Note: the PDK is modified. The flow below ran on ASAP7 with modified .lib files, in which the cells' delays, pin capacitances and power were randomly rescaled. The results are therefore not those of the original ASAP7. The other PDK files (.lef, .gds, wire RC) are unchanged.

--- config.mk ---
export PLATFORM = asap7
export DESIGN_NAME = seg_display_mux_flat
export DESIGN_NICKNAME = d
export VERILOG_FILES = /design/src/rtl/seg_display_mux_if.sv /design/src/rtl/seg_display_mux.sv /design/src/flat_wrapper.sv
export SDC_FILE = /design/constraint.sdc
export NUM_CORES = 1
export LEC_CHECK = 0
export ABC_AREA = 1
export BUFFER_PORTS_ARGS = -buffer_cell BUFx2_ASAP7_75t_R
export CORE_MARGIN = 1
export CORE_UTILIZATION = 55
export CORNER = WC
export DETAILED_ROUTE_END_ITERATION = 10
export PLACE_DENSITY_LB_ADDON = 0.25
export SLEW_MARGIN = 20
export SYNTH_ARGS = -nofsm -noshare
export SYNTH_HDL_FRONTEND = slang
export SYNTH_SLANG_ARGS = --single-unit
export WC_NLDM_LIB_FILES = /design/modified/asap7sc7p5t_AO_RVT_SS_nldm_211120.lib /design/modified/asap7sc7p5t_INVBUF_RVT_SS_nldm_220122.lib /design/modified/asap7sc7p5t_OA_RVT_SS_nldm_211120.lib /design/modified/asap7sc7p5t_SIMPLE_RVT_SS_nldm_211120.lib /design/modified/asap7sc7p5t_SEQ_RVT_SS_nldm_220123.lib
--- constraint.sdc ---
# times in ps, capacitances in fF
create_clock -name clk -period 470 [get_ports clk]
set_clock_uncertainty 5 [all_clocks]
set_input_delay 47 -clock clk [delete_from_list [all_inputs] [get_ports clk]]
set_output_delay 47 -clock clk [all_outputs]
set_load 5 [all_outputs]
--- src/rtl/seg_display_mux_if.sv ---
// seg_display_mux_if: user-side data/dp/brightness inputs and sel/seg/frame display outputs.
interface seg_display_mux_if #(
  parameter int unsigned DIGITS   = 4,
  parameter int unsigned BRIGHT_W = 8
);
  logic [4*DIGITS-1:0] data;
  logic [DIGITS-1:0]   dp;
  logic [BRIGHT_W-1:0] brightness;
  logic                frame;
  logic [DIGITS-1:0]   sel;
  logic [7:0]          seg;

  // User logic drives the values, the display driver drives the pins
  modport master (output data, dp, brightness, input frame, sel, seg);
  modport slave  (input data, dp, brightness, output frame, sel, seg);
endinterface

--- src/rtl/seg_display_mux.sv ---
// seg_display_mux: time-multiplexed common-anode 7-segment driver.
// Each digit slot starts with an anti-ghosting blank, then the digit is lit for
// brightness*STEP_TICKS ticks. Inputs are latched once per frame so digits never tear.
// Optional feature: define LEADING_ZERO_BLANK_EN to blank digits above the most
// significant nonzero nibble (digit 0 always shown).
module seg_display_mux #(
  parameter int unsigned DIGITS      = 4,
  parameter int unsigned BLANK_TICKS = 10,
  parameter int unsigned STEP_TICKS  = 1,
  parameter int unsigned BRIGHT_W    = 8
) (
  input  logic             clk,
  input  logic             rst_n,
  seg_display_mux_if.slave bus
);

  localparam int unsigned SLOT   = BLANK_TICKS + ((32'd1 << BRIGHT_W) - 32'd1) * STEP_TICKS;
  localparam int unsigned CNT_W  = (SLOT > 1) ? $clog2(SLOT) : 1;
  localparam int unsigned IDX_W  = (DIGITS > 1) ? $clog2(DIGITS) : 1;
  localparam int unsigned DATA_W = 4 * DIGITS;
  localparam logic [CNT_W-1:0] LAST_TICK = CNT_W'(SLOT - 1);
  localparam logic [IDX_W-1:0] LAST_IDX  = IDX_W'(DIGITS - 1);

  logic [CNT_W-1:0]    cnt_q, cnt_d;
  logic [IDX_W-1:0]    idx_q, idx_d;
  logic [DATA_W-1:0]   data_sh_q, data_sh_d;
  logic [DIGITS-1:0]   dp_sh_q, dp_sh_d;
  logic [BRIGHT_W-1:0] bright_sh_q, bright_sh_d;
  logic                load_pend_q, load_pend_d;
  logic                frame_q, frame_d;
  logic [DIGITS-1:0]   sel_q, sel_d;
  logic [7:0]          seg_q, seg_d;

  logic                slot_end;
  logic                frame_wrap;
  logic                shadow_load;
  logic [3:0]          nib;
  logic                dp_bit;
  logic [31:0]         tick;
  logic [31:0]         on_end;
  logic [DIGITS-1:0]   digit_sel;
  logic                blank_lead;

  // Active-low segment pattern, bit6=G .. bit0=A
  function automatic logic [6:0] hex_to_seg(input logic [3:0] v);
    logic [6:0] p;
    case (v)
      4'h0:    p = 7'b1000000;
      4'h1:    p = 7'b1111001;
      4'h2:    p = 7'b0100100;
      4'h3:    p = 7'b0110000;
      4'h4:    p = 7'b0011001;
      4'h5:    p = 7'b0010010;
      4'h6:    p = 7'b0000010;
      4'h7:    p = 7'b1111000;
      4'h8:    p = 7'b0000000;
      4'h9:    p = 7'b0010000;
      4'hA:    p = 7'b0001000;
      4'hB:    p = 7'b0000011;
      4'hC:    p = 7'b1000110;
      4'hD:    p = 7'b0100001;
      4'hE:    p = 7'b0000110;
      4'hF:    p = 7'b0001110;
      default: p = 7'b1111111;
    endcase
    return p;
  endfunction

  // Tick/digit counters, frame pulse and once-per-frame shadow capture
  always_comb begin
    slot_end    = (cnt_q == LAST_TICK);
    frame_wrap  = slot_end && (idx_q == LAST_IDX);
    shadow_load = frame_wrap || load_pend_q;
    cnt_d       = slot_end ? '0 : cnt_q + CNT_W'(1);
    idx_d       = idx_q;
    if (slot_end) begin
      idx_d = frame_wrap ? '0 : idx_q + IDX_W'(1);
    end
    frame_d     = frame_wrap;
    load_pend_d = 1'b0;
    data_sh_d   = shadow_load ? bus.data       : data_sh_q;
    dp_sh_d     = shadow_load ? bus.dp         : dp_sh_q;
    bright_sh_d = shadow_load ? bus.brightness : bright_sh_q;
  end

`ifdef LEADING_ZERO_BLANK_EN
  logic [IDX_W-1:0] msd;

  // Locate the most significant nonzero nibble; digits above it are blank
  always_comb begin
    msd = '0;
    for (int unsigned k = 0; k < DIGITS; k++) begin
      if (data_sh_q[4*k +: 4] != 4'h0) begin
        msd = IDX_W'(k);
      end
    end
    blank_lead = (idx_q > msd);
  end
`else
  assign blank_lead = 1'b0;
`endif

  // Next sel/seg for the current tick: blank lead-in, PWM on window, dark tail
  always_comb begin
    sel_d     = '1;
    seg_d     = 8'hFF;
    nib       = data_sh_q[{idx_q, 2'b00} +: 4];
    dp_bit    = dp_sh_q[idx_q];
    tick      = 32'(cnt_q);
    on_end    = 32'(BLANK_TICKS) + 32'(bright_sh_q) * 32'(STEP_TICKS);
    digit_sel = ~(DIGITS'(1) << idx_q);
    if ((tick >= 32'(BLANK_TICKS)) && (tick < on_end)) begin
      if (!blank_lead) begin
        sel_d = digit_sel;
        seg_d = {~dp_bit, hex_to_seg(nib)};
      end else if (dp_bit) begin
        sel_d = digit_sel;
        seg_d = 8'h7F;
      end
    end
  end

  // State and registered outputs; reset blanks the display without a clock
  always_ff @(posedge clk or negedge rst_n) begin
    if (!rst_n) begin
      cnt_q       <= '0;
      idx_q       <= '0;
      data_sh_q   <= '0;
      dp_sh_q     <= '0;
      bright_sh_q <= '0;
      load_pend_q <= 1'b1;
      frame_q     <= 1'b0;
      sel_q       <= '1;
      seg_q       <= 8'hFF;
    end else begin
      cnt_q       <= cnt_d;
      idx_q       <= idx_d;
      data_sh_q   <= data_sh_d;
      dp_sh_q     <= dp_sh_d;
      bright_sh_q <= bright_sh_d;
      load_pend_q <= load_pend_d;
      frame_q     <= frame_d;
      sel_q       <= sel_d;
      seg_q       <= seg_d;
    end
  end

  assign bus.frame = frame_q;
  assign bus.sel   = sel_q;
  assign bus.seg   = seg_q;

endmodule

--- src/flat_wrapper.sv ---
// flat-port wrapper written by rule: the top's interface ports become plain ports
module seg_display_mux_flat 
#(
  parameter int unsigned DIGITS      = 4,
  parameter int unsigned BLANK_TICKS = 10,
  parameter int unsigned STEP_TICKS  = 1,
  parameter int unsigned BRIGHT_W    = 8
)
  (clk, rst_n, bus_data, bus_dp, bus_brightness, bus_frame, bus_sel, bus_seg);
  seg_display_mux_if #(.DIGITS(DIGITS), .BRIGHT_W(BRIGHT_W)) bus_i ();
  input  logic clk;
  input  logic rst_n;
  input wire logic [$bits(bus_i.data)-1:0] bus_data;
  input wire logic [$bits(bus_i.dp)-1:0] bus_dp;
  input wire logic [$bits(bus_i.brightness)-1:0] bus_brightness;
  output wire logic [$bits(bus_i.frame)-1:0] bus_frame;
  output wire logic [$bits(bus_i.sel)-1:0] bus_sel;
  output wire logic [$bits(bus_i.seg)-1:0] bus_seg;
  assign bus_i.data = bus_data;
  assign bus_i.dp = bus_dp;
  assign bus_i.brightness = bus_brightness;
  assign bus_frame = bus_i.frame;
  assign bus_sel = bus_i.sel;
  assign bus_seg = bus_i.seg;
  seg_display_mux #(.DIGITS(DIGITS), .BLANK_TICKS(BLANK_TICKS), .STEP_TICKS(STEP_TICKS), .BRIGHT_W(BRIGHT_W)) u_core (.clk(clk), .rst_n(rst_n), .bus(bus_i));
endmodule
--- asap7_excerpts/config.mk ---
# From asap7/config.mk (excerpt)
# The design's config.mk overrides what is set with ?=.
export DONT_USE_CELLS          = *x1p*_ASAP7* *xp*_ASAP7*
export DONT_USE_CELLS          += SDF* ICG*
export PLACE_DENSITY ?= 0.60
export MIN_ROUTING_LAYER       ?= M2
export MIN_CLK_ROUTING_LAYER   ?= M4
export MAX_ROUTING_LAYER       ?= M7
--- asap7_excerpts/tech.lef ---
# From asap7/lef/asap7_tech_1x_201209.lef (excerpt)
LAYER M2
  TYPE ROUTING ;
  DIRECTION HORIZONTAL ;
  WIDTH 0.018 ;
  PITCH 0.045 0.036 ;
END M2
LAYER M3
  TYPE ROUTING ;
  DIRECTION VERTICAL ;
  PITCH 0.036 ;
  WIDTH 0.018 ;
END M3
LAYER M4
  TYPE ROUTING ;
  DIRECTION HORIZONTAL ;
  PITCH 0.048 ;
  WIDTH 0.024 ;
END M4
LAYER M5
  TYPE ROUTING ;
  DIRECTION VERTICAL ;
  PITCH 0.048 ;
  WIDTH 0.024 ;
END M5
LAYER M6
  TYPE ROUTING ;
  DIRECTION HORIZONTAL ;
  PITCH 0.064 ;
  WIDTH 0.032 ;
END M6
LAYER M7
  TYPE ROUTING ;
  DIRECTION VERTICAL ;
  PITCH 0.064 ;
  WIDTH 0.032 ;
  TYPE ROUTING ;
  DIRECTION VERTICAL ;
END M7
# From asap7/lef/asap7sc7p5t_28_R_1x_220121a.lef (excerpt)
SITE asap7sc7p5t
  CLASS CORE ;
  SIZE 0.054 BY 0.270 ;
END asap7sc7p5t
--- asap7_excerpts/setRC.tcl ---
# From asap7/setRC.tcl (excerpt)
# kohm/um and fF/um, for estimates until the routed wires are extracted.
set_layer_rc -layer M2 -resistance 4.62311E-02 -capacitance 1.84542E-01
set_layer_rc -layer M3 -resistance 3.63251E-02 -capacitance 1.53955E-01
set_layer_rc -layer M4 -resistance 2.03083E-02 -capacitance 1.89434E-01
set_layer_rc -layer M5 -resistance 1.93005E-02 -capacitance 1.71593E-01
set_layer_rc -layer M6 -resistance 1.18619E-02 -capacitance 1.76146E-01
set_layer_rc -layer M7 -resistance 1.25311E-02 -capacitance 1.47030E-01
set_wire_rc -signal -resistance 3.23151E-02 -capacitance 1.73323E-01
set_wire_rc -clock -resistance 5.13971E-02 -capacitance 1.44549E-01
--- asap7_excerpts/modified/cells.lib ---
/* Modified .lib (not the original ASAP7 values) */
/* An excerpt, not the whole library; the values are the modified ones that the flow read. It holds,
   for a selection of cell families, the type with the most total area after synthesis of run 1.
   Some cells of the worst setup path after synthesis of run 1 are included. Some of that path's
   arcs have their delay table, with only the index points near the path's slews and loads. Of an
   arc's conditions, only those that set its delay on the path are kept. Further tables are
   examples, with their first few index points only. Units and nominal conditions, the same in each
   file, are given once. Everything else is left out. */
/* /design/modified/asap7sc7p5t_AO_RVT_SS_nldm_211120.lib (modified) */
library (asap7sc7p5t_AO_RVT_SS_nldm_211120) {
  delay_model : table_lookup;
  capacitive_load_unit (1,ff);
  leakage_power_unit : "1pW";
  time_unit : "1ps";
  voltage_unit : "1V";
  input_threshold_pct_fall : 50;
  input_threshold_pct_rise : 50;
  nom_voltage : 0.63;
  output_threshold_pct_fall : 50;
  output_threshold_pct_rise : 50;
  slew_lower_threshold_pct_fall : 10;
  slew_lower_threshold_pct_rise : 10;
  slew_upper_threshold_pct_fall : 90;
  slew_upper_threshold_pct_rise : 90;
  lu_table_template (delay_template_7x7_x1) {
    variable_1 : input_net_transition;
    variable_2 : total_output_net_capacitance;
  }
  cell (AO21x1_ASAP7_75t_R) {
    area : 0.08748;
    leakage_power () {
      value : 1755.13;
    }
    pin (Y) {
      direction : output;
      function : "(A1 * A2) + (B)";
      max_capacitance : 46.08;
      timing () {
        related_pin : "A1";
        timing_sense : positive_unate;
        timing_type : combinational;
        cell_rise (delay_template_7x7_x1) {
          index_1 ("5, 10, 20");
          index_2 ("0.72, 1.44");
          values ( \
            "26.9834, 32.7253", \
            "28.3643, 34.1096", \
            "31.035, 36.7428" \
          );
        }
      }
    }
    pin (A1) {
      direction : input;
      capacitance : 0.499071;
      rise_capacitance : 0.499071;
      fall_capacitance : 0.491848;
    }
    pin (A2) {
      direction : input;
      capacitance : 0.512404;
      rise_capacitance : 0.512174;
      fall_capacitance : 0.512404;
    }
    pin (B) {
      direction : input;
      capacitance : 0.513267;
      rise_capacitance : 0.509581;
      fall_capacitance : 0.513267;
    }
  }
}
/* /design/modified/asap7sc7p5t_INVBUF_RVT_SS_nldm_220122.lib (modified) */
library (asap7sc7p5t_INVBUF_RVT_SS_nldm_211120) {
  lu_table_template (delay_template_7x7_x1) {
    variable_1 : input_net_transition;
    variable_2 : total_output_net_capacitance;
  }
  cell (BUFx2_ASAP7_75t_R) {
    area : 0.0729;
    pin (Y) {
      direction : output;
      function : "A";
      max_capacitance : 92.16;
      timing () {
        related_pin : "A";
        timing_sense : positive_unate;
        timing_type : combinational;
        cell_rise (delay_template_7x7_x1) {
          index_1 ("10, 20, 40, 80");
          index_2 ("2.88, 5.76, 11.52, 23.04");
          values ( \
            "27.5143, 35.8325, 52.1569, 84.2499", \
            "30.5982, 39.0107, 55.2711, 87.462", \
            "36.5364, 44.9567, 61.1441, 93.3432", \
            "45.5328, 54.0634, 70.3649, 102.458" \
          );
        }
      }
    }
    pin (A) {
      direction : input;
      capacitance : 0.369745;
      rise_capacitance : 0.369745;
      fall_capacitance : 0.369654;
    }
  }
  cell (BUFx6f_ASAP7_75t_R) {
    area : 0.1458;
    leakage_power () {
      value : 8995.76;
    }
    pin (Y) {
      direction : output;
      function : "A";
      max_capacitance : 184.32;
    }
    pin (A) {
      direction : input;
      capacitance : 0.817045;
      rise_capacitance : 0.817045;
      fall_capacitance : 0.816155;
    }
  }
  cell (INVx1_ASAP7_75t_R) {
    area : 0.04374;
    leakage_power () {
      value : 813.232;
    }
    pin (Y) {
      direction : output;
      function : "!A";
      max_capacitance : 46.08;
      timing () {
        related_pin : "A";
        timing_sense : negative_unate;
        timing_type : combinational;
        cell_rise (delay_template_7x7_x1) {
          index_1 ("40, 80");
          index_2 ("0.72, 1.44");
          values ( \
            "18.9576, 25.2166", \
            "25.1261, 33.8414" \
          );
        }
      }
    }
    pin (A) {
      direction : input;
      capacitance : 0.393561;
      rise_capacitance : 0.393561;
      fall_capacitance : 0.393116;
    }
  }
}
/* /design/modified/asap7sc7p5t_OA_RVT_SS_nldm_211120.lib (modified) */
library (asap7sc7p5t_OA_RVT_SS_nldm_211120) {
  lu_table_template (delay_template_7x7_x1) {
    variable_1 : input_net_transition;
    variable_2 : total_output_net_capacitance;
  }
  power_lut_template (power_template_7x7_x1) {
    variable_1 : input_transition_time;
    variable_2 : total_output_net_capacitance;
  }
  cell (OAI21x1_ASAP7_75t_R) {
    area : 0.11664;
    leakage_power () {
      value : 2176.5;
    }
    pin (Y) {
      direction : output;
      function : "(!A1 * !A2) + (!B)";
      max_capacitance : 46.08;
      timing () {
        related_pin : "B";
        timing_sense : negative_unate;
        timing_type : combinational;
        when : "(!A1 * A2)";
        cell_rise (delay_template_7x7_x1) {
          index_1 ("5, 10, 20, 40");
          index_2 ("0.72, 1.44");
          values ( \
            "7.78344, 10.1147", \
            "9.50199, 11.8221", \
            "12.4707, 15.2936", \
            "16.4617, 20.4043" \
          );
        }
      }
      internal_power () {
        related_pin : "B";
        when : "(!A1 * A2)";
        rise_power (power_template_7x7_x1) {
          index_1 ("5, 10");
          index_2 ("0.72, 1.44, 2.88");
          values ( \
            "0.187425, 0.18977, 0.191828", \
            "0.184094, 0.186434, 0.189752" \
          );
        }
      }
    }
    pin (A1) {
      direction : input;
      capacitance : 1.00768;
      rise_capacitance : 1.00768;
      fall_capacitance : 0.99811;
    }
    pin (A2) {
      direction : input;
      capacitance : 0.85688;
      rise_capacitance : 0.85688;
      fall_capacitance : 0.855049;
    }
    pin (B) {
      direction : input;
      capacitance : 1.14421;
      rise_capacitance : 1.14331;
      fall_capacitance : 1.14421;
    }
  }
}
/* /design/modified/asap7sc7p5t_SIMPLE_RVT_SS_nldm_211120.lib (modified) */
library (asap7sc7p5t_SIMPLE_RVT_SS_nldm_211120) {
  lu_table_template (delay_template_7x7_x1) {
    variable_1 : input_net_transition;
    variable_2 : total_output_net_capacitance;
  }
  power_lut_template (power_template_7x7_x1) {
    variable_1 : input_transition_time;
    variable_2 : total_output_net_capacitance;
  }
  cell (AND3x1_ASAP7_75t_R) {
    area : 0.08748;
    leakage_power () {
      value : 1598.27;
    }
    pin (Y) {
      direction : output;
      function : "(A * B * C)";
      max_capacitance : 46.08;
    }
    pin (A) {
      direction : input;
      capacitance : 0.515748;
      rise_capacitance : 0.514223;
      fall_capacitance : 0.515748;
    }
    pin (B) {
      direction : input;
      capacitance : 0.480465;
      rise_capacitance : 0.480465;
      fall_capacitance : 0.471865;
    }
    pin (C) {
      direction : input;
      capacitance : 0.479722;
      rise_capacitance : 0.479722;
      fall_capacitance : 0.46946;
    }
  }
  cell (AND4x1_ASAP7_75t_R) {
    area : 0.10206;
    pin (Y) {
      direction : output;
      function : "(A * B * C * D)";
      max_capacitance : 46.08;
      timing () {
        related_pin : "B";
        timing_sense : positive_unate;
        timing_type : combinational;
        cell_rise (delay_template_7x7_x1) {
          index_1 ("20, 40");
          index_2 ("0.72, 1.44");
          values ( \
            "31.6402, 36.3222", \
            "35.0416, 39.6157" \
          );
        }
      }
    }
    pin (A) {
      direction : input;
      capacitance : 0.519877;
      rise_capacitance : 0.519259;
      fall_capacitance : 0.519877;
    }
    pin (B) {
      direction : input;
      capacitance : 0.480285;
      rise_capacitance : 0.480285;
      fall_capacitance : 0.472004;
    }
    pin (C) {
      direction : input;
      capacitance : 0.47687;
      rise_capacitance : 0.47687;
      fall_capacitance : 0.46715;
    }
    pin (D) {
      direction : input;
      capacitance : 0.494892;
      rise_capacitance : 0.494892;
      fall_capacitance : 0.483914;
    }
  }
  cell (NAND2x1_ASAP7_75t_R) {
    area : 0.08748;
    leakage_power () {
      value : 1580.85;
    }
    pin (Y) {
      direction : output;
      function : "(!A) + (!B)";
      max_capacitance : 46.08;
      timing () {
        related_pin : "B";
        timing_sense : negative_unate;
        timing_type : combinational;
        cell_fall (delay_template_7x7_x1) {
          index_1 ("10, 20, 40, 80, 160");
          index_2 ("0.72, 1.44, 2.88, 5.76, 11.52");
          values ( \
            "7.05929, 9.18436, 13.3791, 21.7321, 38.3767", \
            "9.01052, 11.432, 15.624, 23.9757, 40.6076", \
            "11.6307, 14.9559, 20.1906, 28.7309, 45.2024", \
            "14.8881, 19.4495, 26.688, 37.3926, 54.4343", \
            "18.7261, 25.101, 35.0422, 49.922, 71.8588" \
          );
        }
      }
      internal_power () {
        related_pin : "B";
        rise_power (power_template_7x7_x1) {
          index_1 ("5, 10, 20");
          index_2 ("0.72, 1.44, 2.88");
          values ( \
            "0.125416, 0.129338, 0.132192", \
            "0.120265, 0.125177, 0.128579", \
            "0.116265, 0.118914, 0.123874" \
          );
        }
      }
    }
    pin (A) {
      direction : input;
      capacitance : 0.73067;
      rise_capacitance : 0.73067;
      fall_capacitance : 0.705012;
    }
    pin (B) {
      direction : input;
      capacitance : 0.730311;
      rise_capacitance : 0.730238;
      fall_capacitance : 0.730311;
    }
  }
  cell (NOR2x1_ASAP7_75t_R) {
    area : 0.08748;
    leakage_power () {
      value : 2042.32;
    }
    pin (Y) {
      direction : output;
      function : "(!A * !B)";
      max_capacitance : 46.08;
      timing () {
        related_pin : "A";
        timing_sense : negative_unate;
        timing_type : combinational;
        cell_rise (delay_template_7x7_x1) {
          index_1 ("5, 10, 20");
          index_2 ("0.72, 1.44, 2.88");
          values ( \
            "13.8053, 18.4089, 27.5156", \
            "15.421, 20.0588, 29.2029", \
            "18.2182, 22.8906, 32.0904" \
          );
        }
      }
    }
    pin (A) {
      direction : input;
      capacitance : 0.723958;
      rise_capacitance : 0.703081;
      fall_capacitance : 0.723958;
    }
    pin (B) {
      direction : input;
      capacitance : 0.735854;
      rise_capacitance : 0.735854;
      fall_capacitance : 0.734527;
    }
  }
  cell (OR2x2_ASAP7_75t_R) {
    area : 0.08748;
    leakage_power () {
      value : 2474.82;
    }
    pin (Y) {
      direction : output;
      function : "(A) + (B)";
      max_capacitance : 92.16;
      timing () {
        related_pin : "A";
        timing_sense : positive_unate;
        timing_type : combinational;
        cell_rise (delay_template_7x7_x1) {
          index_1 ("5, 10, 20");
          index_2 ("1.44, 2.88");
          values ( \
            "19.6135, 23.603", \
            "21.0293, 25.0151", \
            "23.712, 27.6875" \
          );
        }
      }
    }
    pin (A) {
      direction : input;
      capacitance : 0.444652;
      rise_capacitance : 0.436764;
      fall_capacitance : 0.444652;
    }
    pin (B) {
      direction : input;
      capacitance : 0.457612;
      rise_capacitance : 0.457612;
      fall_capacitance : 0.456666;
    }
  }
  cell (TIEHIx1_ASAP7_75t_R) {
    area : 0.04374;
    leakage_power () {
      value : 1.9862;
    }
    pin (H) {
      direction : output;
      function : "1";
    }
  }
  cell (XOR2x2_ASAP7_75t_R) {
    area : 0.16038;
    leakage_power () {
      value : 6253.91;
    }
    pin (Y) {
      direction : output;
      function : "(A * !B) + (!A * B)";
      max_capacitance : 92.16;
      timing () {
        related_pin : "A";
        timing_sense : positive_unate;
        timing_type : combinational;
        when : "!B";
        cell_rise (delay_template_7x7_x1) {
          index_1 ("5, 10, 20");
          index_2 ("1.44, 2.88, 5.76");
          values ( \
            "26.8892, 31.8592, 40.4226", \
            "28.0748, 33.0342, 41.5915", \
            "30.1173, 35.0765, 43.6201" \
          );
        }
      }
    }
    pin (A) {
      direction : input;
      capacitance : 0.847255;
      rise_capacitance : 0.783507;
      fall_capacitance : 0.847255;
    }
    pin (B) {
      direction : input;
      capacitance : 0.901156;
      rise_capacitance : 0.901156;
      fall_capacitance : 0.893152;
    }
  }
}
/* /design/modified/asap7sc7p5t_SEQ_RVT_SS_nldm_220123.lib (modified) */
library (asap7sc7p5t_SEQ_RVT_SS_nldm_220123) {
  lu_table_template (delay_template_7x7) {
    variable_1 : input_net_transition;
    variable_2 : total_output_net_capacitance;
  }
  power_lut_template (passive_power_template_7x1) {
    variable_1 : input_transition_time;
  }
  cell (DFFASRHQNx1_ASAP7_75t_R) {
    area : 0.37908;
    leakage_power () {
      value : 4885.36;
    }
    pin (QN) {
      direction : output;
      function : "IQN";
      max_capacitance : 46.08;
      timing () {
        related_pin : "CLK";
        timing_sense : non_unate;
        timing_type : rising_edge;
        cell_fall (delay_template_7x7) {
          index_1 ("5, 10, 20");
          index_2 ("1.44, 2.88");
          values ( \
            "90.5954, 104.933", \
            "92.4671, 106.808", \
            "96.182, 110.527" \
          );
        }
      }
    }
    pin (CLK) {
      direction : input;
      capacitance : 0.438322;
      rise_capacitance : 0.438322;
      fall_capacitance : 0.43773;
      internal_power () {
        when : "(!D * !RESETN * !SETN * !QN)";
        rise_power (passive_power_template_7x1) {
          index_1 ("5, 10");
          values ( \
            "0.125238, 0.124311" \
          );
        }
      }
    }
    pin (D) {
      direction : input;
      capacitance : 0.533089;
      rise_capacitance : 0.533089;
      fall_capacitance : 0.52691;
    }
    pin (RESETN) {
      direction : input;
      capacitance : 0.711065;
      rise_capacitance : 0.711065;
      fall_capacitance : 0.708077;
    }
    pin (SETN) {
      direction : input;
      capacitance : 1.03667;
      rise_capacitance : 1.03667;
      fall_capacitance : 1.03616;
    }
    ff (IQN,IQNN) {
      clear : "!SETN";
      clocked_on : "CLK";
      next_state : "!D";
      preset : "!RESETN";
    }
  }
}
Results with the modified .lib:
## Word-level counts from Yosys, hierarchy flattened

Memory sizes are Yosys's and may differ from the RTL's.
Index checks and enable logic that the tools add are counted.

| word-level totals | value |
|---|---|
| register bits after elaboration | 53 |
| output and inout port bits | 13 |
| bits in latches | 0 |
| word-level logic and storage cells | 31 |
| memories | 1 |
| bits in writable memories | 0 |
| memory bits (read-only) | 112 |

Memories:

| name | words | width | read ports | clocked after Yosys merged registers in | write ports | RTL line | RTL |
|---|---|---|---|---|---|---|---|
| (no name shown) | 16 | 7 | 1 | 0 | 0 | seg_display_mux.sv:47 | `case (v)` |

| cells by class | value |
|---|---|
| $add $sub $neg | 3 |
| order comparisons | 3 |
| multiplexer cells | 6 |
| $mul | 0 |
| equality and inequality tests | 2 |
| bitwise operators | 2 |
| reductions and logical operators | 3 |
| div/mod/pow operators | 0 |
| shifts and indexed selects | 2 |

Operators by type and width:

| cell | count |
|---|---|
| < comparator 9 x 32 -> 1 bit | 1 |
| indexed part select 16 x 5 -> 4 bit | 1 |
| adder 4 x 8 -> 9 bit, first input constant | 1 |
| adder 9 x 1 -> 9 bit, second input constant | 1 |
| equality test 9 bit, second input constant | 1 |
| >= comparator 9 x 4 -> 1 bit, second input constant | 1 |
| two-way mux 9 bit | 1 |
| two-way mux 8 bit | 1 |
| two-way mux 4 bit | 1 |
| inverter 4 bit | 1 |
| << shifter 1 x 2 -> 4 bit, first input constant | 1 |
| < comparator 2 x 3 -> 1 bit, second input constant | 1 |
| adder 2 x 1 -> 2 bit, second input constant | 1 |
| binary-select mux 1 bit (select 2 bit) | 1 |
| equality test 2 bit, second input constant | 1 |
| logical AND 1 bit | 2 |
| two-way mux 2 bit | 1 |
| logical OR 1 bit | 1 |
| two-way mux 1 bit | 1 |
| inverter 1 bit | 1 |

## Logic depth before layout (Yosys ltp)

Gate-level depths: netlist of run 1.

| logic depth | value |
|---|---|
| word-level depth | 4 |
| gate-level depth with buffers | 14 |
| gate-level depth less buffers | 12 |

## Worst setup path before layout of run 1

OpenSTA, ideal clock, no wires.

| timing path | value |
|---|---|
| kind | reg-to-reg |
| start | register u_core.cnt_q[8] |
| end | register u_core.bright_sh_q[5] |
| arrival time | 307.6 ps |
| cell stages (with the launch flop) | 9 |
| slack | 118.1 ps |
| clock period less this slack | 351.9 ps |
| path through | DFFASRHQNx1 > INVx1 > AND4x1 > NAND2x1 > OAI21x1 > BUFx3 > BUFx2 > NAND2x1 > OAI21x1 |

| between the ends | value |
|---|---|
| cells in the longest elaborated chain, start to end | 3 |

Ends and longest elaborated chain:

| item | RTL line | RTL |
|---|---|---|
| from (decl) | seg_display_mux.sv:24 | `logic [CNT_W-1:0] cnt_q, cnt_d;` |
| from (signal assigned) | seg_display_mux.sv:136 | `cnt_q <= cnt_d;` |
| equality test 9 bit | seg_display_mux.sv:71 | `slot_end = (cnt_q == LAST_TICK);` |
| logical AND 1 bit | seg_display_mux.sv:72 | `frame_wrap = slot_end && (idx_q == LAST_IDX);` |
| logical OR 1 bit | seg_display_mux.sv:73 | `shadow_load = frame_wrap \|\| load_pend_q;` |
| to (signal assigned) | seg_display_mux.sv:140 | `bright_sh_q <= bright_sh_d;` |
| to (decl) | seg_display_mux.sv:28 | `logic [BRIGHT_W-1:0] bright_sh_q, bright_sh_d;` |

Every way passes these cells.
A chain may end at the register's enable or synchronous reset.

## Worst setup path after layout of run 1

| timing path | value |
|---|---|
| start | register u_core.bright_sh_q[3] |
| end | register u_core.seg_q[7] (netlist: u_core.bus.seg[7]) |

| between the ends | value |
|---|---|
| cells in the longest elaborated chain, start to end | 4 |

Ends and longest elaborated chain:

| item | RTL line | RTL |
|---|---|---|
| adder 4 x 8 -> 9 bit | seg_display_mux.sv:110 | `on_end = 32'(BLANK_TICKS) + 32'(bright_sh_q) * 32'(STEP_TICKS);` |
| < comparator 9 x 32 -> 1 bit | seg_display_mux.sv:112 | `if ((tick >= 32'(BLANK_TICKS)) && (tick < on_end)) begin` |
| logical AND 1 bit | seg_display_mux.sv:112 |  |
| two-way mux 8 bit | seg_display_mux.sv:112 |  |
| named net u_core.seg_d[7] | seg_display_mux.sv:32 | `logic [7:0] seg_q, seg_d;` |
| to (signal assigned) | seg_display_mux.sv:144 | `seg_q <= seg_d;` |
| to (decl) | seg_display_mux.sv:32 |  |

The timed path passes the listed nets, and every way through them passes these cells.

## Cells and area after synthesis of run 1, for the excerpt's cell types

Cells by type:

| cell | count | total area (um2) |
|---|---|---|
| DFFASRHQNx1 | 53 | 20.091 |
| NAND2x1 | 88 | 7.698 |
| OAI21x1 | 36 | 4.199 |
| INVx1 | 50 | 2.187 |
| XOR2x2 | 7 | 1.123 |
| OR2x2 | 11 | 0.962 |
| NOR2x1 | 7 | 0.612 |
| BUFx6f | 4 | 0.583 |
| AO21x1 | 6 | 0.525 |
| AND3x1 | 4 | 0.350 |
| AND4x1 | 3 | 0.306 |
| BUFx2 | 2 | 0.146 |
| TIEHIx1 | 1 | 0.044 |
| types not in the excerpt (16) | 64 | 9.871 |
| all cells | 336 | 48.697 |

## Worst setup path after synthesis of run 1, arc by arc

OpenSTA, ideal clock, no wires.

| launch | value |
|---|---|
| kind | reg-to-reg |
| clock arrival at the launching flip-flop | 0.0 ps |

Arc by arc:

| cell | pins | transitions | slew at the input (ps) | output load (fF) | cell delay (ps) | output arrival (ps) |
|---|---|---|---|---|---|---|
| DFFASRHQNx1 | CLK->QN | rise->fall | 0.0 | 2.51 | 99.4 | 99.4 |
| INVx1 | A->Y | fall->rise | 56.8 | 1.43 | 28.8 | 128.1 |
| AND4x1 | B->Y | rise->rise | 34.1 | 0.73 | 34.1 | 162.2 |
| NAND2x1 | B->Y | rise->fall | 16.8 | 4.23 | 18.8 | 181.0 |
| OAI21x1 | A2->Y | fall->rise | 29.1 | 0.80 | 20.3 | 201.3 |
| BUFx3 | A->Y | rise->rise | 25.1 | 6.04 | 34.7 | 236.0 |
| BUFx2 | A->Y | rise->rise | 30.3 | 7.30 | 46.4 | 282.4 |
| NAND2x1 | B->Y | rise->fall | 49.7 | 1.14 | 14.6 | 297.0 |
| OAI21x1 | B->Y | fall->rise | 16.2 | 0.53 | 10.7 | 307.6 |

| at the end point | value |
|---|---|
| arrival time | 307.6 ps |
| required time | 425.7 ps |
| slack | 118.1 ps |

Results with the modified .lib:
==> reports/results.txt, run 1 <==
Leakage power = 733 nW
Worst-Margin Slew = 192 ps
WL M3 = 366 µm
M2 Wirelength = 281 µm
CP peak stage delay = 127 ps
CP Class = flop to flop
Routing usage on M2 = 0.164
N_diodes = 0
M3 Track Usage GR = 0.148
Switching share of power = 0.461
CP required = 505 ps
DRT iter0 DRCs = 46
Clock power frac = 0.267
FF+latch count, synth = 53
Final Wtd Congestion = 0.541
Worst Path Arrival = 462 ps
Largest net degree at the start of global routing = 54
Hold_sp = bus_brightness[1]
Delay-heaviest family, CP = compound AO/OA/AOI/OAI gates
CTS tree = built
Switching pwr = 0.0767 mW
Xor/xnor share of the synthesized area = 0.0302
Fraction of layout cells with a size suffix above 1 = 0.327
Critical Path Fanout Max = 12
Buffers & Inverters on Critical Path = 1
Final Slew Violations = 0
First-pass GRT wire length = 1.31 mm
Int Power = 0.0890 mW
Hold Crit Class = input pin to flop
Final ANT Viol Nets = 0
Die X = 11.4 µm
M4 routed WL = 57 µm
Yosys Warn Count = 1
Area Growth Syn to Fin = 22.7%
Logic pwr share = 0.377
Worst setup EP type = flop
Worst slew margin = 0.399
Layout fillers = 446
Synth area leaders = DFFASRHQNx1 41%, NAND2x1 16%, OAI21x1 8.6%
Post-Synthesis Cell Area = 48.7 µm²
Clock sinks = 53
Simple-Gate Fraction of Synth Area = 0.356
Post-DP HPWL = 550 µm
# setup viols final = 0
DRT Wirelength = 740 µm
Post-synthesis cell type count = 29
Period minus WS final = 426 ps
Post-synthesis sequential area ratio = 0.413
Ys async rst share = 1.00
Clk slew on worst S/H paths = 68 ps
Outcome = complete, no violations
H-tree depth = 2
Max frequency = 2.34 GHz
Via density = 5.62
Cell Chain, Critical Path = OAI21x1, NAND3x1, INVx2, AND3x1, AO21x2, NAND3x1
Core Footprint = 85.8 µm²
Final Hold Fails = 0
Adder-cell share of the synthesized area = 0
1st-pass router iterations = 2
Top Usage Layer GRT = M2
Most common flop cell mapped by yosys = DFFASRHQNx1
Startpoint types = flop
Port Buf Inserts = 42
PwrDens = 2790 nW/µm²
Vias post-DR = 3114
Syn Inst Count = 336
Post-route DRC violation count = 0
Synth Area per Inst = 0.145 µm²
I/O pins = 43
Vias in the first global route = 3049
Tot Pwr = 0.166 mW
Root Driver = BUFx2
Post-synthesis compound-gate area fraction = 0.110
Worst reg2reg path startpoint = u_core.bright_sh_q[3]
Num CTS Buffers = 5
Setup TNS = 0 ps
Die height = 11.4 µm
Nets = 515
Period utilization = 0.907
GRT Total Usage = 0.0735
Dominant cell type by area after synthesis = DFFASRHQNx1
Max stage delay cell, worst path = DFFASRHQNx1
Grt M4 use = 0.0210
Clock Latency Late Sink = 74 ps
Routed WL per cell = 1.34 µm
Maximum VDD drop = 1.31 mV
CP most frequent cell = NAND3x1
Die Area = 130 µm²
Post-route cell area = 59.7 µm²
Flop pwr share = 0.356
Longest Clk Path Bufs = 2
Congestion Overflow GR = 0
DP Area = 54.8 µm²
Max-Cap Viols = 0
Worst Setup SP = u_core.bright_sh_q[3]
Initial Utilization = 0.568
Rows = 34
Unrepaired setup endpoints after global routing = false
Synth top area share = 0.413
Largest family of logic cells by synthesized area = simple AND/OR/NAND/NOR gates
[layout make-up]
| type | count | area [µm²] | area share |
|---|---|---|---|
| repair buffers | 104 | 7.87 | 0.132 |
| clock inverters | 2 | 0.233 | 0.00391 |
| well taps | 68 | 1.98 | 0.0332 |
| multi-input cells | 212 | 24.2 | 0.405 |
| clock buffers | 6 | 0.452 | 0.00757 |
| flip-flops and latches | 53 | 20.1 | 0.336 |
| tie cells | 54 | 2.36 | 0.0395 |
| inverters | 55 | 2.55 | 0.0427 |
[worst register-to-register path: cells and delay by family (launching register included)]
family | cells | stage delay (ps)
and+or+nand+nor | 3 | 90
AOI/OAI and AO/OA | 2 | 152
buffers and inverters | 1 | 19
DFF | 1 | 127
[per-stage QoR]
stage          hold slack [ps]  setup WS [ps]   util  instances
4_1_cts                   1.65           46.1  0.696        553
3_5_place_dp              66.7           60.7  0.639        488
6_report                  14.9           43.5  0.697        554
2_1_floorplan            -1.27            118      -        388
5_1_grt                   9.99           25.8  0.697        554
3_3_place_gp              65.9           67.3  0.639        488
[cells in the final DEF (no fill, tap or decap)]
master,instances
BUFx2,105
NAND2x1,88
DFFASRHQNx1,53
TIEHIx1,53
INVx1,50
OAI21x1,36
NAND3x1,15
OR2x2,11
NAND3x2,10
NAND2x2,8
NOR2x1,7
XOR2x2,7
AO21x1,6
OR3x1,6
AND3x1,4
BUFx6f,4
AND2x2,3
AND4x1,3
OAI22x1,3
INVx4,2
XOR2x1,2
INVx2,2
INVx6,2
OA21x2,1
AO21x2,1
INVx3,1
NOR2x2,1
BUFx3,1
TIELOx1,1
[synthesized netlist by cell type, types with 2 or more instances]
library cell  number
INVx1             50
NOR2x1             7
XOR2x2             7
OAI22x1            3
INVx2              2
AND4x1             3
XOR2x1             2
OAI21x1           36
OR2x2             11
BUFx3              6
DFFASRHQNx1       53
BUFx2              2
NAND3x2           10
AND2x2             3
AO21x1             6
AND3x1             4
BUFx12f            2
BUFx6f             4
INVx4              2
NAND3x1           15
NAND2x1           88
NAND2x2            8
OR3x1              6
[routing by layer]
metal  up-vias  share of wire
M7           -              0
M6           0              0
M5           0          0.047
M4          25          0.077
M3         140           0.49
M2        1691           0.38
M1        1258              -
[registers in the layout, indices dropped and copies added (netlist names)]
signal,count
u_core.bus.seg,8
u_core.data_sh_q,16
u_core.dp_sh_q,4
u_core.bus.sel,4
u_core.bus.frame,1
u_core.load_pend_q,1
u_core.bright_sh_q,8
u_core.cnt_q,9
u_core.idx_q,2
[worst paths after layout]
path	depth (start not counted)	slack [ps]	to
max	6	44	u_core.bus.seg[7]
min	5	15	u_core.bright_sh_q[1]
max reg2reg	6	44	u_core.bus.seg[7]
min reg2reg	1	72	u_core.data_sh_q[4]
max in group asynchronous	4	358	u_core.load_pend_q
min in group asynchronous	4	19	u_core.data_sh_q[0]
[kinds of logic (layout without fill, tap and decap cells)]
logic type	count (synthesis)	in the layout
and+or+nand+nor	156	156
buffers and inverters	69	167
DFF	53	53
AOI/OAI and AO/OA	47	47
xor gates and xnor gates	9	9
other	2	54
[power by group through the flow]
stage | clock network [mW] | logic [mW] | registers [mW]
after floorplan | 0 | 0.0490 | 0.0593
after global placement | 0 | 0.0572 | 0.0606
after detailed placement | 0 | 0.0580 | 0.0608
after CTS | 0.0451 | 0.0629 | 0.0594
after global routing | 0.0482 | 0.0669 | 0.0600
final | 0.0444 | 0.0628 | 0.0593
[repair_timing]
action / 4_1_cts / 5_1_grt
endpoints found under the hold margin: 76 / 2
hold buffers: 57 / 1
setup buffers: 0 / 0
gates resized for setup: 0 / 0
Note: power is estimated with default switching activity, not from simulation.
==> inputs of run 2 (changes only) <==
- ABC_AREA: 1 -> unset
Results with the modified .lib:
==> run 2 against run 1 <==
  * The flow now finishes with violations (hold timing)
  * Fmax decreased by 8.1%
  * Total power down 2.5%
  * Via count shrank 2.6%
  * Register-to-register slack worse by 38 ps
  * Synthesized area is 13% lower
  * Sequential power is 2% lower
  * Die area down 11%
  * Sequential share of layout area is 4.2 points higher
  * First-iteration DRC count is 150% higher
  * Synthesized cell count is 10% lower
  * Critical path type unchanged
  * Largest cell class is now registers
  * Largest power group is now registers
==> reports/results.txt, run 2 <==
Synth Area per Inst = 0.141 µm² (was 0.145 µm²)
Ys async rst share = 1.00 (unchanged)
Critical Path Fanout Max = 12 (unchanged)
DP Cell Count = 447 (was 488)
Max frequency = 2.15 GHz (was 2.34 GHz)
Core Footprint = 75.6 µm² (was 85.8 µm²)
Clock sinks = 53 (unchanged)
Final Slew Violations = 0 (unchanged)
Post-synthesis cell type count = 34 (was 29)
N_diodes = 0 (unchanged)
I/O pins = 43 (unchanged)
Most frequent cells in the layout = 76 x BUFx2, 53 x DFFASRHQNx1, 53 x TIEHIx1, 40 x INVx1, 40 x AO21x1 (was 105 x BUFx2, 88 x NAND2x1, 53 x DFFASRHQNx1, 53 x TIEHIx1, 50 x INVx1)
Post-synth top cells = 53 x DFFASRHQNx1, 40 x AO21x1, 40 x INVx1 (was 88 x NAND2x1, 53 x DFFASRHQNx1, 50 x INVx1)
Worst setup EP type = flop (unchanged)
DRT iter0 DRCs = 114 (was 46)
Post-DP HPWL = 518 µm (was 550 µm)
Dominant cell type by area after synthesis = DFFASRHQNx1 (unchanged)
Worst slew margin = 0.475 (was 0.399)
Die Area = 116 µm² (was 130 µm²)
Fraction of layout cells with a size suffix above 1 = 0.333 (was 0.327)
Yosys Warn Count = 1 (unchanged)
Most common flop cell mapped by yosys = DFFASRHQNx1 (unchanged)
Port Buf Inserts = 42 (unchanged)
Final Wtd Congestion = 0.591 (was 0.541)
CP peak stage delay = 120 ps (was 127 ps)
Longest Clk Path Bufs = 2 (unchanged)
Clock Latency Late Sink = 74 ps (about the same)
Leakage power = 720 nW (was 733 nW)
Die height = 10.8 µm (was 11.4 µm)
First-pass GRT wire length = 1.24 mm (was 1.31 mm)
Tot Pwr = 0.162 mW (was 0.166 mW)
Final non-filler cell total = 488 (was 554)
Layout fillers = 415 (was 446)
Layout Utilization = 0.703 (was 0.697)
Via density = 6.22 (was 5.62)
Top reg by flops = u_core.data_sh_q (unchanged)
Maximum VDD drop = 1.38 mV (was 1.31 mV)
Biggest regs = u_core.data_sh_q: 16 flops, u_core.cnt_q: 9 flops (unchanged)
PwrDens = 3060 nW/µm² (was 2790 nW/µm²)
Multi-input logic area = 18.1 µm² (was 24.2 µm²)
Worst-Margin Slew = 168 ps (was 192 ps)
Post-Synthesis Cell Area = 42.4 µm² (was 48.7 µm²)
Max stage delay cell, worst path = DFFASRHQNx1 (unchanged)
Area Growth Syn to Fin = 25.4% (was 22.7%)
1st-pass router iterations = 4 (was 2)
CTS tree = built (unchanged)
Rows = 32 (was 34)
Setup TNS = 0 ps (unchanged)
Congestion Overflow GR = 0 (unchanged)
Most common cell after layout, fill and taps aside = BUFx2 (unchanged)
Largest register FFs = 16 (unchanged)
FF+latch count, synth = 53 (unchanged)
Startpoint types = flop (unchanged)
Worst hold slack = -0.285 ps (was 14.9 ps)
Register Area = 20.1 µm² (unchanged)
Syn Inst Count = 301 (was 336)
Post-route cell area = 53.1 µm² (was 59.7 µm²)
CP Class = flop to flop (unchanged)
Top-count cell post-synth = DFFASRHQNx1 (was NAND2x1)
Failing checks = hold timing
Unrepaired setup endpoints after global routing = true (was false)
Largest net degree at the start of global routing = 42 (was 54)
DP Area = 49.3 µm² (was 54.8 µm²)
GRT Total Usage = 0.0835 (was 0.0735)
Final ANT Viol Nets = 0 (unchanged)
DRT Wirelength = 725 µm (was 740 µm)
Nets = 453 (was 515)
Routed WL per cell = 1.49 µm (was 1.34 µm)
Cell Chain, Critical Path = OA21x2, OR4x2, XOR2x2, OAI22x1, OR4x1, AO32x1, BUFx6f, AO221x1 (was OAI21x1, NAND3x1, INVx2, AND3x1, AO21x2, NAND3x1)
Buffers & Inverters on Critical Path = 1 (unchanged)
H-tree depth = 2 (unchanged)
# setup viols final = 0 (unchanged)
Num CTS Buffers = 5 (unchanged)
Max-Cap Viols = 0 (unchanged)
Final Hold Fails = 4 (was 0)
Outcome = finished with violations (was complete, no violations)
Vias in the first global route = 2817 (was 3049)
CP required = 535 ps (was 505 ps)
Delay-heaviest family, CP = compound AO/OA/AOI/OAI gates (unchanged)
Synth top area share = 0.474 (was 0.413)
Worst Path Arrival = 529 ps (was 462 ps)
Pre-CTS setup slack = 5.74 ps (was 60.7 ps)
Post-synthesis sequential area ratio = 0.474 (was 0.413)
Initial Utilization = 0.560 (was 0.568)
Vias post-DR = 3033 (was 3114)
Clk slew on worst S/H paths = 64 ps (was 68 ps)
Die X = 10.8 µm (was 11.4 µm)
Post-route DRC violation count = 0 (unchanged)
Period utilization = 0.988 (was 0.907)
Period minus WS final = 464 ps (was 426 ps)
Root Driver = BUFx2 (unchanged)
Hold Crit Class = input pin to async pin (was input pin to flop)
Synth area leaders = DFFASRHQNx1 47%, AO21x1 8.3%, AND3x1 4.5% (was DFFASRHQNx1 41%, NAND2x1 16%, OAI21x1 8.6%)
Worst setup margin = 5.72 ps (was 43.5 ps)
-- run 2: cell types whose count changed after synthesis, sizes merged, moves of 7 or more --
cell and delta:
NAND2 -81, OR3 +7, BUF +13, OAI21 -33, NOR2 +12, OA211 +9
NAND3 -25, AND2 +7, AO221 +7, INV -15, AO21 +33, AND3 +18
-- run 2: worst register-to-register path, stage delays in order (launching register included) --
cell and delay [ps]:
DFFASRHQNx1 120, OA21x2 48, OR4x2 55, XOR2x2 43
OAI22x1 17, OR4x1 38, AO32x1 51, BUFx6f 30
AO221x1 54
-- run 2: timing repair --
action / in CTS / in global routing
resized for setup: 0 / 1
setup endpoints to repair: 5 / 5
endpoints found under the hold margin: 51 / 0
setup buffers: 4 / 0
pin swaps: 2 / 1
hold buffers: 29 / 0
-- run 2: worst paths after layout --
kind / startpoint / end / slack [ps] / cells after the start
max in group asynchronous: rst_n / u_core.bus.seg[0] / 319 / 3
min in group clk: bus_data[6] / u_core.data_sh_q[6] / 6 / 3
max reg2reg: u_core.bright_sh_q[2] / u_core.bus.seg[4] / 6 / 8
min reg2reg: u_core.cnt_q[8] / u_core.bus.frame / 86 / 2
min: rst_n / u_core.cnt_q[5] / -0.3 / 2
max: u_core.bright_sh_q[2] / u_core.bus.seg[4] / 6 / 8
-- run 2: cells by family after synthesis --
family,after synthesis,synth area share
other,2,0.00207
buffers and inverters,67,0.0988
xor gates and xnor gates,9,0.0344
adders and majority gates,1,0.00310
and+or+nand+nor,95,0.202
AOI/OAI and AO/OA,74,0.185
DFF,53,0.474
-- run 2: power by group --
group / leakage (nW) / switching [mW] / internal (mW) / total [mW]
Sequential: 154 / 0.00394 / 0.0538 / 0.0579
Clock: 18.6 / 0.0327 / 0.0153 / 0.0481
Combinational: 547 / 0.0304 / 0.0254 / 0.0563
-- run 2: area by class of cell --
class,count,share of cell area
flip-flops and latches,53,0.378
multi-input cells,179,0.340
repair buffers,90,0.150
tie cells,54,0.0445
well taps,64,0.0351
inverters,40,0.0329
clock buffers,6,0.0107
clock inverters,2,0.00824
-- run 2: layer usage --
| layer | vias up | wire [µm] | global-route usage |
|---|---|---|---|
| M1 | 1186 | - | - |
| M7 | - | 0 | 0 |
| M4 | 22 | 82 | 0.0298 |
| M6 | 0 | 0 | 0 |
| M3 | 190 | 347 | 0.165 |
| M2 | 1635 | 274 | 0.193 |
| M5 | 0 | 20 | 0.0216 |
==> inputs of run 3 (changes only) <==
- ABC_AREA: unset -> 0
- PLACE_DENSITY: unset -> 0.76
- PLACE_DENSITY_LB_ADDON: 0.25 -> unset
- SKIP_CTS_REPAIR_TIMING: unset -> 1
Results with the modified .lib:
==> run 3 against run 2 <==
  * Register-to-register slack worse by 8 ps
  * Clock-buffer cell count up 1
  * Largest power group unchanged
  * Final cell count down 0.20%
  * Clock power down 8.9%
  * Routed wire length up 0.83%
  * Flip-flop and latch count unchanged
  * The flow finishes with violations (setup timing)
==> reports/results.txt, run 3 (synthesis results as in run 2) <==
Outcome = finished with violations (unchanged)
Failing checks = setup timing (was hold timing)
CP peak stage delay = 120 ps (about the same)
1st-pass router iterations = 3 (was 4)
Critical Path Fanout Max = 12 (unchanged)
Period utilization = 1.01 (was 0.988)
Worst setup margin = -2.57 ps (was 5.72 ps)
DP Cell Count = 449 (was 447)
Hold Crit Class = input pin to async pin (unchanged)
Buffers & Inverters on Critical Path = 1 (unchanged)
Via density = 6.18 (was 6.22)
Die Area = 116 µm² (unchanged)
Largest register FFs = 16 (unchanged)
Worst-Margin Slew = 197 ps (was 168 ps)
Core Footprint = 75.6 µm² (unchanged)
CP required = 531 ps (was 535 ps)
Vias in the first global route = 2573 (was 2817)
Cell Chain, Critical Path = OA21x2, OR4x2, XOR2x2, OAI22x1, OR4x1, AO32x1, BUFx6f, AO221x1 (unchanged)
Die X = 10.8 µm (unchanged)
Congestion Overflow GR = 0 (unchanged)
Most common cell after layout, fill and taps aside = BUFx2 (unchanged)
Max-Cap Viols = 0 (unchanged)
Post-DP HPWL = 535 µm (was 518 µm)
Final ANT Viol Nets = 0 (unchanged)
# setup viols final = 5 (was 0)
R2r worst-path depth = 8 (unchanged)
R2R Setup Slk = -3 ps (was 6 ps)
Startpoint types = flop (unchanged)
GRT Total Usage = 0.0763 (was 0.0835)
Worst reg2reg path startpoint = u_core.bright_sh_q[2] (unchanged)
Die height = 10.8 µm (unchanged)
DRT Wirelength = 731 µm (was 725 µm)
Initial Utilization = 0.560 (unchanged)
Final Hold Fails = 0 (was 4)
Num CTS Buffers = 5 (unchanged)
Fraction of layout cells with a size suffix above 1 = 0.331 (was 0.333)
Unrepaired setup endpoints after global routing = true (unchanged)
Nets = 453 (unchanged)
Clock sinks = 53 (unchanged)
Rows = 32 (unchanged)
Root Driver = BUFx2 (unchanged)
H-tree depth = 2 (unchanged)
Post-route DRC violation count = 0 (unchanged)
Top reg by flops = u_core.data_sh_q (unchanged)
Setup TNS = -8.61 ps (was 0 ps)
CTS tree = built (unchanged)
Post-route cell area = 52.7 µm² (was 53.1 µm²)
PwrDens = 2990 nW/µm² (was 3060 nW/µm²)
First-pass GRT wire length = 1.14 mm (was 1.24 mm)
Longest Clk Path Bufs = 2 (unchanged)
Final non-filler cell total = 487 (was 488)
Most frequent cells in the layout = 76 x BUFx2, 53 x DFFASRHQNx1, 53 x TIEHIx1, 40 x INVx1, 40 x AO21x1 (unchanged)
Multi-input logic area = 18.0 µm² (was 18.1 µm²)
Leakage power = 715 nW (was 720 nW)
DP Area = 49.6 µm² (was 49.3 µm²)
Worst setup EP type = flop (unchanged)
Layout Utilization = 0.697 (was 0.703)
Largest net degree at the start of global routing = 30 (was 42)
DRT iter0 DRCs = 79 (was 114)
Final Wtd Congestion = 0.563 (was 0.591)
I/O pins = 43 (unchanged)
Clock Latency Late Sink = 71 ps (was 74 ps)
N_diodes = 0 (unchanged)
Max stage delay cell, worst path = DFFASRHQNx1 (unchanged)
Layout fillers = 415 (unchanged)
Reg2reg end = u_core.bus.seg[4] (unchanged)
Worst slew margin = 0.386 (was 0.475)
Vias post-DR = 3010 (was 3033)
Delay-heaviest family, CP = compound AO/OA/AOI/OAI gates (unchanged)
Worst Path Arrival = 534 ps (was 529 ps)
Final Slew Violations = 0 (unchanged)
Maximum VDD drop = 1.29 mV (was 1.38 mV)
Biggest regs = u_core.data_sh_q: 16 flops, u_core.cnt_q: 9 flops (unchanged)
Routed WL per cell = 1.50 µm (was 1.49 µm)
Port Buf Inserts = 42 (unchanged)
CP Class = flop to flop (unchanged)
Clk slew on worst S/H paths = 58 ps (was 64 ps)
Area Growth Syn to Fin = 24.3% (was 25.4%)
Register Area = 20.1 µm² (unchanged)
Worst hold slack = 9.79 ps (was -0.285 ps)
Max frequency = 2.12 GHz (was 2.15 GHz)
Period minus WS final = 473 ps (was 464 ps)
-- run 3: cell types whose count changed in the layout (fill, tap and decap cells not counted) --
| cell | change |
|---|---|
| BUFx3 | +1 |
| CKINVDCx6p67 | -1 |
| OR2x6 | -1 |
| OR2x2 | +1 |
| INVx4 | -1 |
-- run 3: worst max path at each step --
stage,startpoint,endpoint,slack [ps],cells after the start
final,u_core.bright_sh_q[2],u_core.bus.seg[4],-3,8
after global routing,u_core.bright_sh_q[1],u_core.bus.seg[2],-10,8
after CTS,u_core.bright_sh_q[2],u_core.bus.seg[2],0.4,8
after detailed placement,u_core.bright_sh_q[2],u_core.bus.seg[2],9,8
after global placement,u_core.bright_sh_q[2],u_core.bus.seg[4],17,8
after floorplan,u_core.bright_sh_q[2],u_core.bus.seg[4],-9,9
-- run 3: cell type report --
type / count / area share
inverter: 40 / 0.0332
timing repair buffer: 90 / 0.151
multi-input combinational: 179 / 0.342
sequential: 53 / 0.382
tie: 54 / 0.0449
tap: 64 / 0.0354
clock buffer: 7 / 0.0125
-- run 3: stage by stage --
stage	setup slack, ps	total power, mW
detailed placement	8.98	0.112
CTS	0.387	0.155
finish	-2.57	0.158
floorplan	-9.44	0.102
global placement	17.0	0.111
global route	-9.98	0.164
-- run 3: where the power goes --
part / switching, mW / total, mW / leakage (nW) / internal (mW)
clock network: 0.0293 / 0.0438 / 16.5 / 0.0146
logic: 0.0303 / 0.0558 / 544 / 0.0249
registers: 0.00403 / 0.0580 / 154 / 0.0538
total: 0.0636 / 0.158 / 715 / 0.0932
-- run 3: routing by layer --
| metal | routed length, µm | global-route usage |
|---|---|---|
| M7 | 0 | 0 |
| M6 | 0 | 0 |
| M5 | 20 | 0.0186 |
| M4 | 73 | 0.0294 |
| M3 | 352 | 0.139 |
| M2 | 284 | 0.190 |
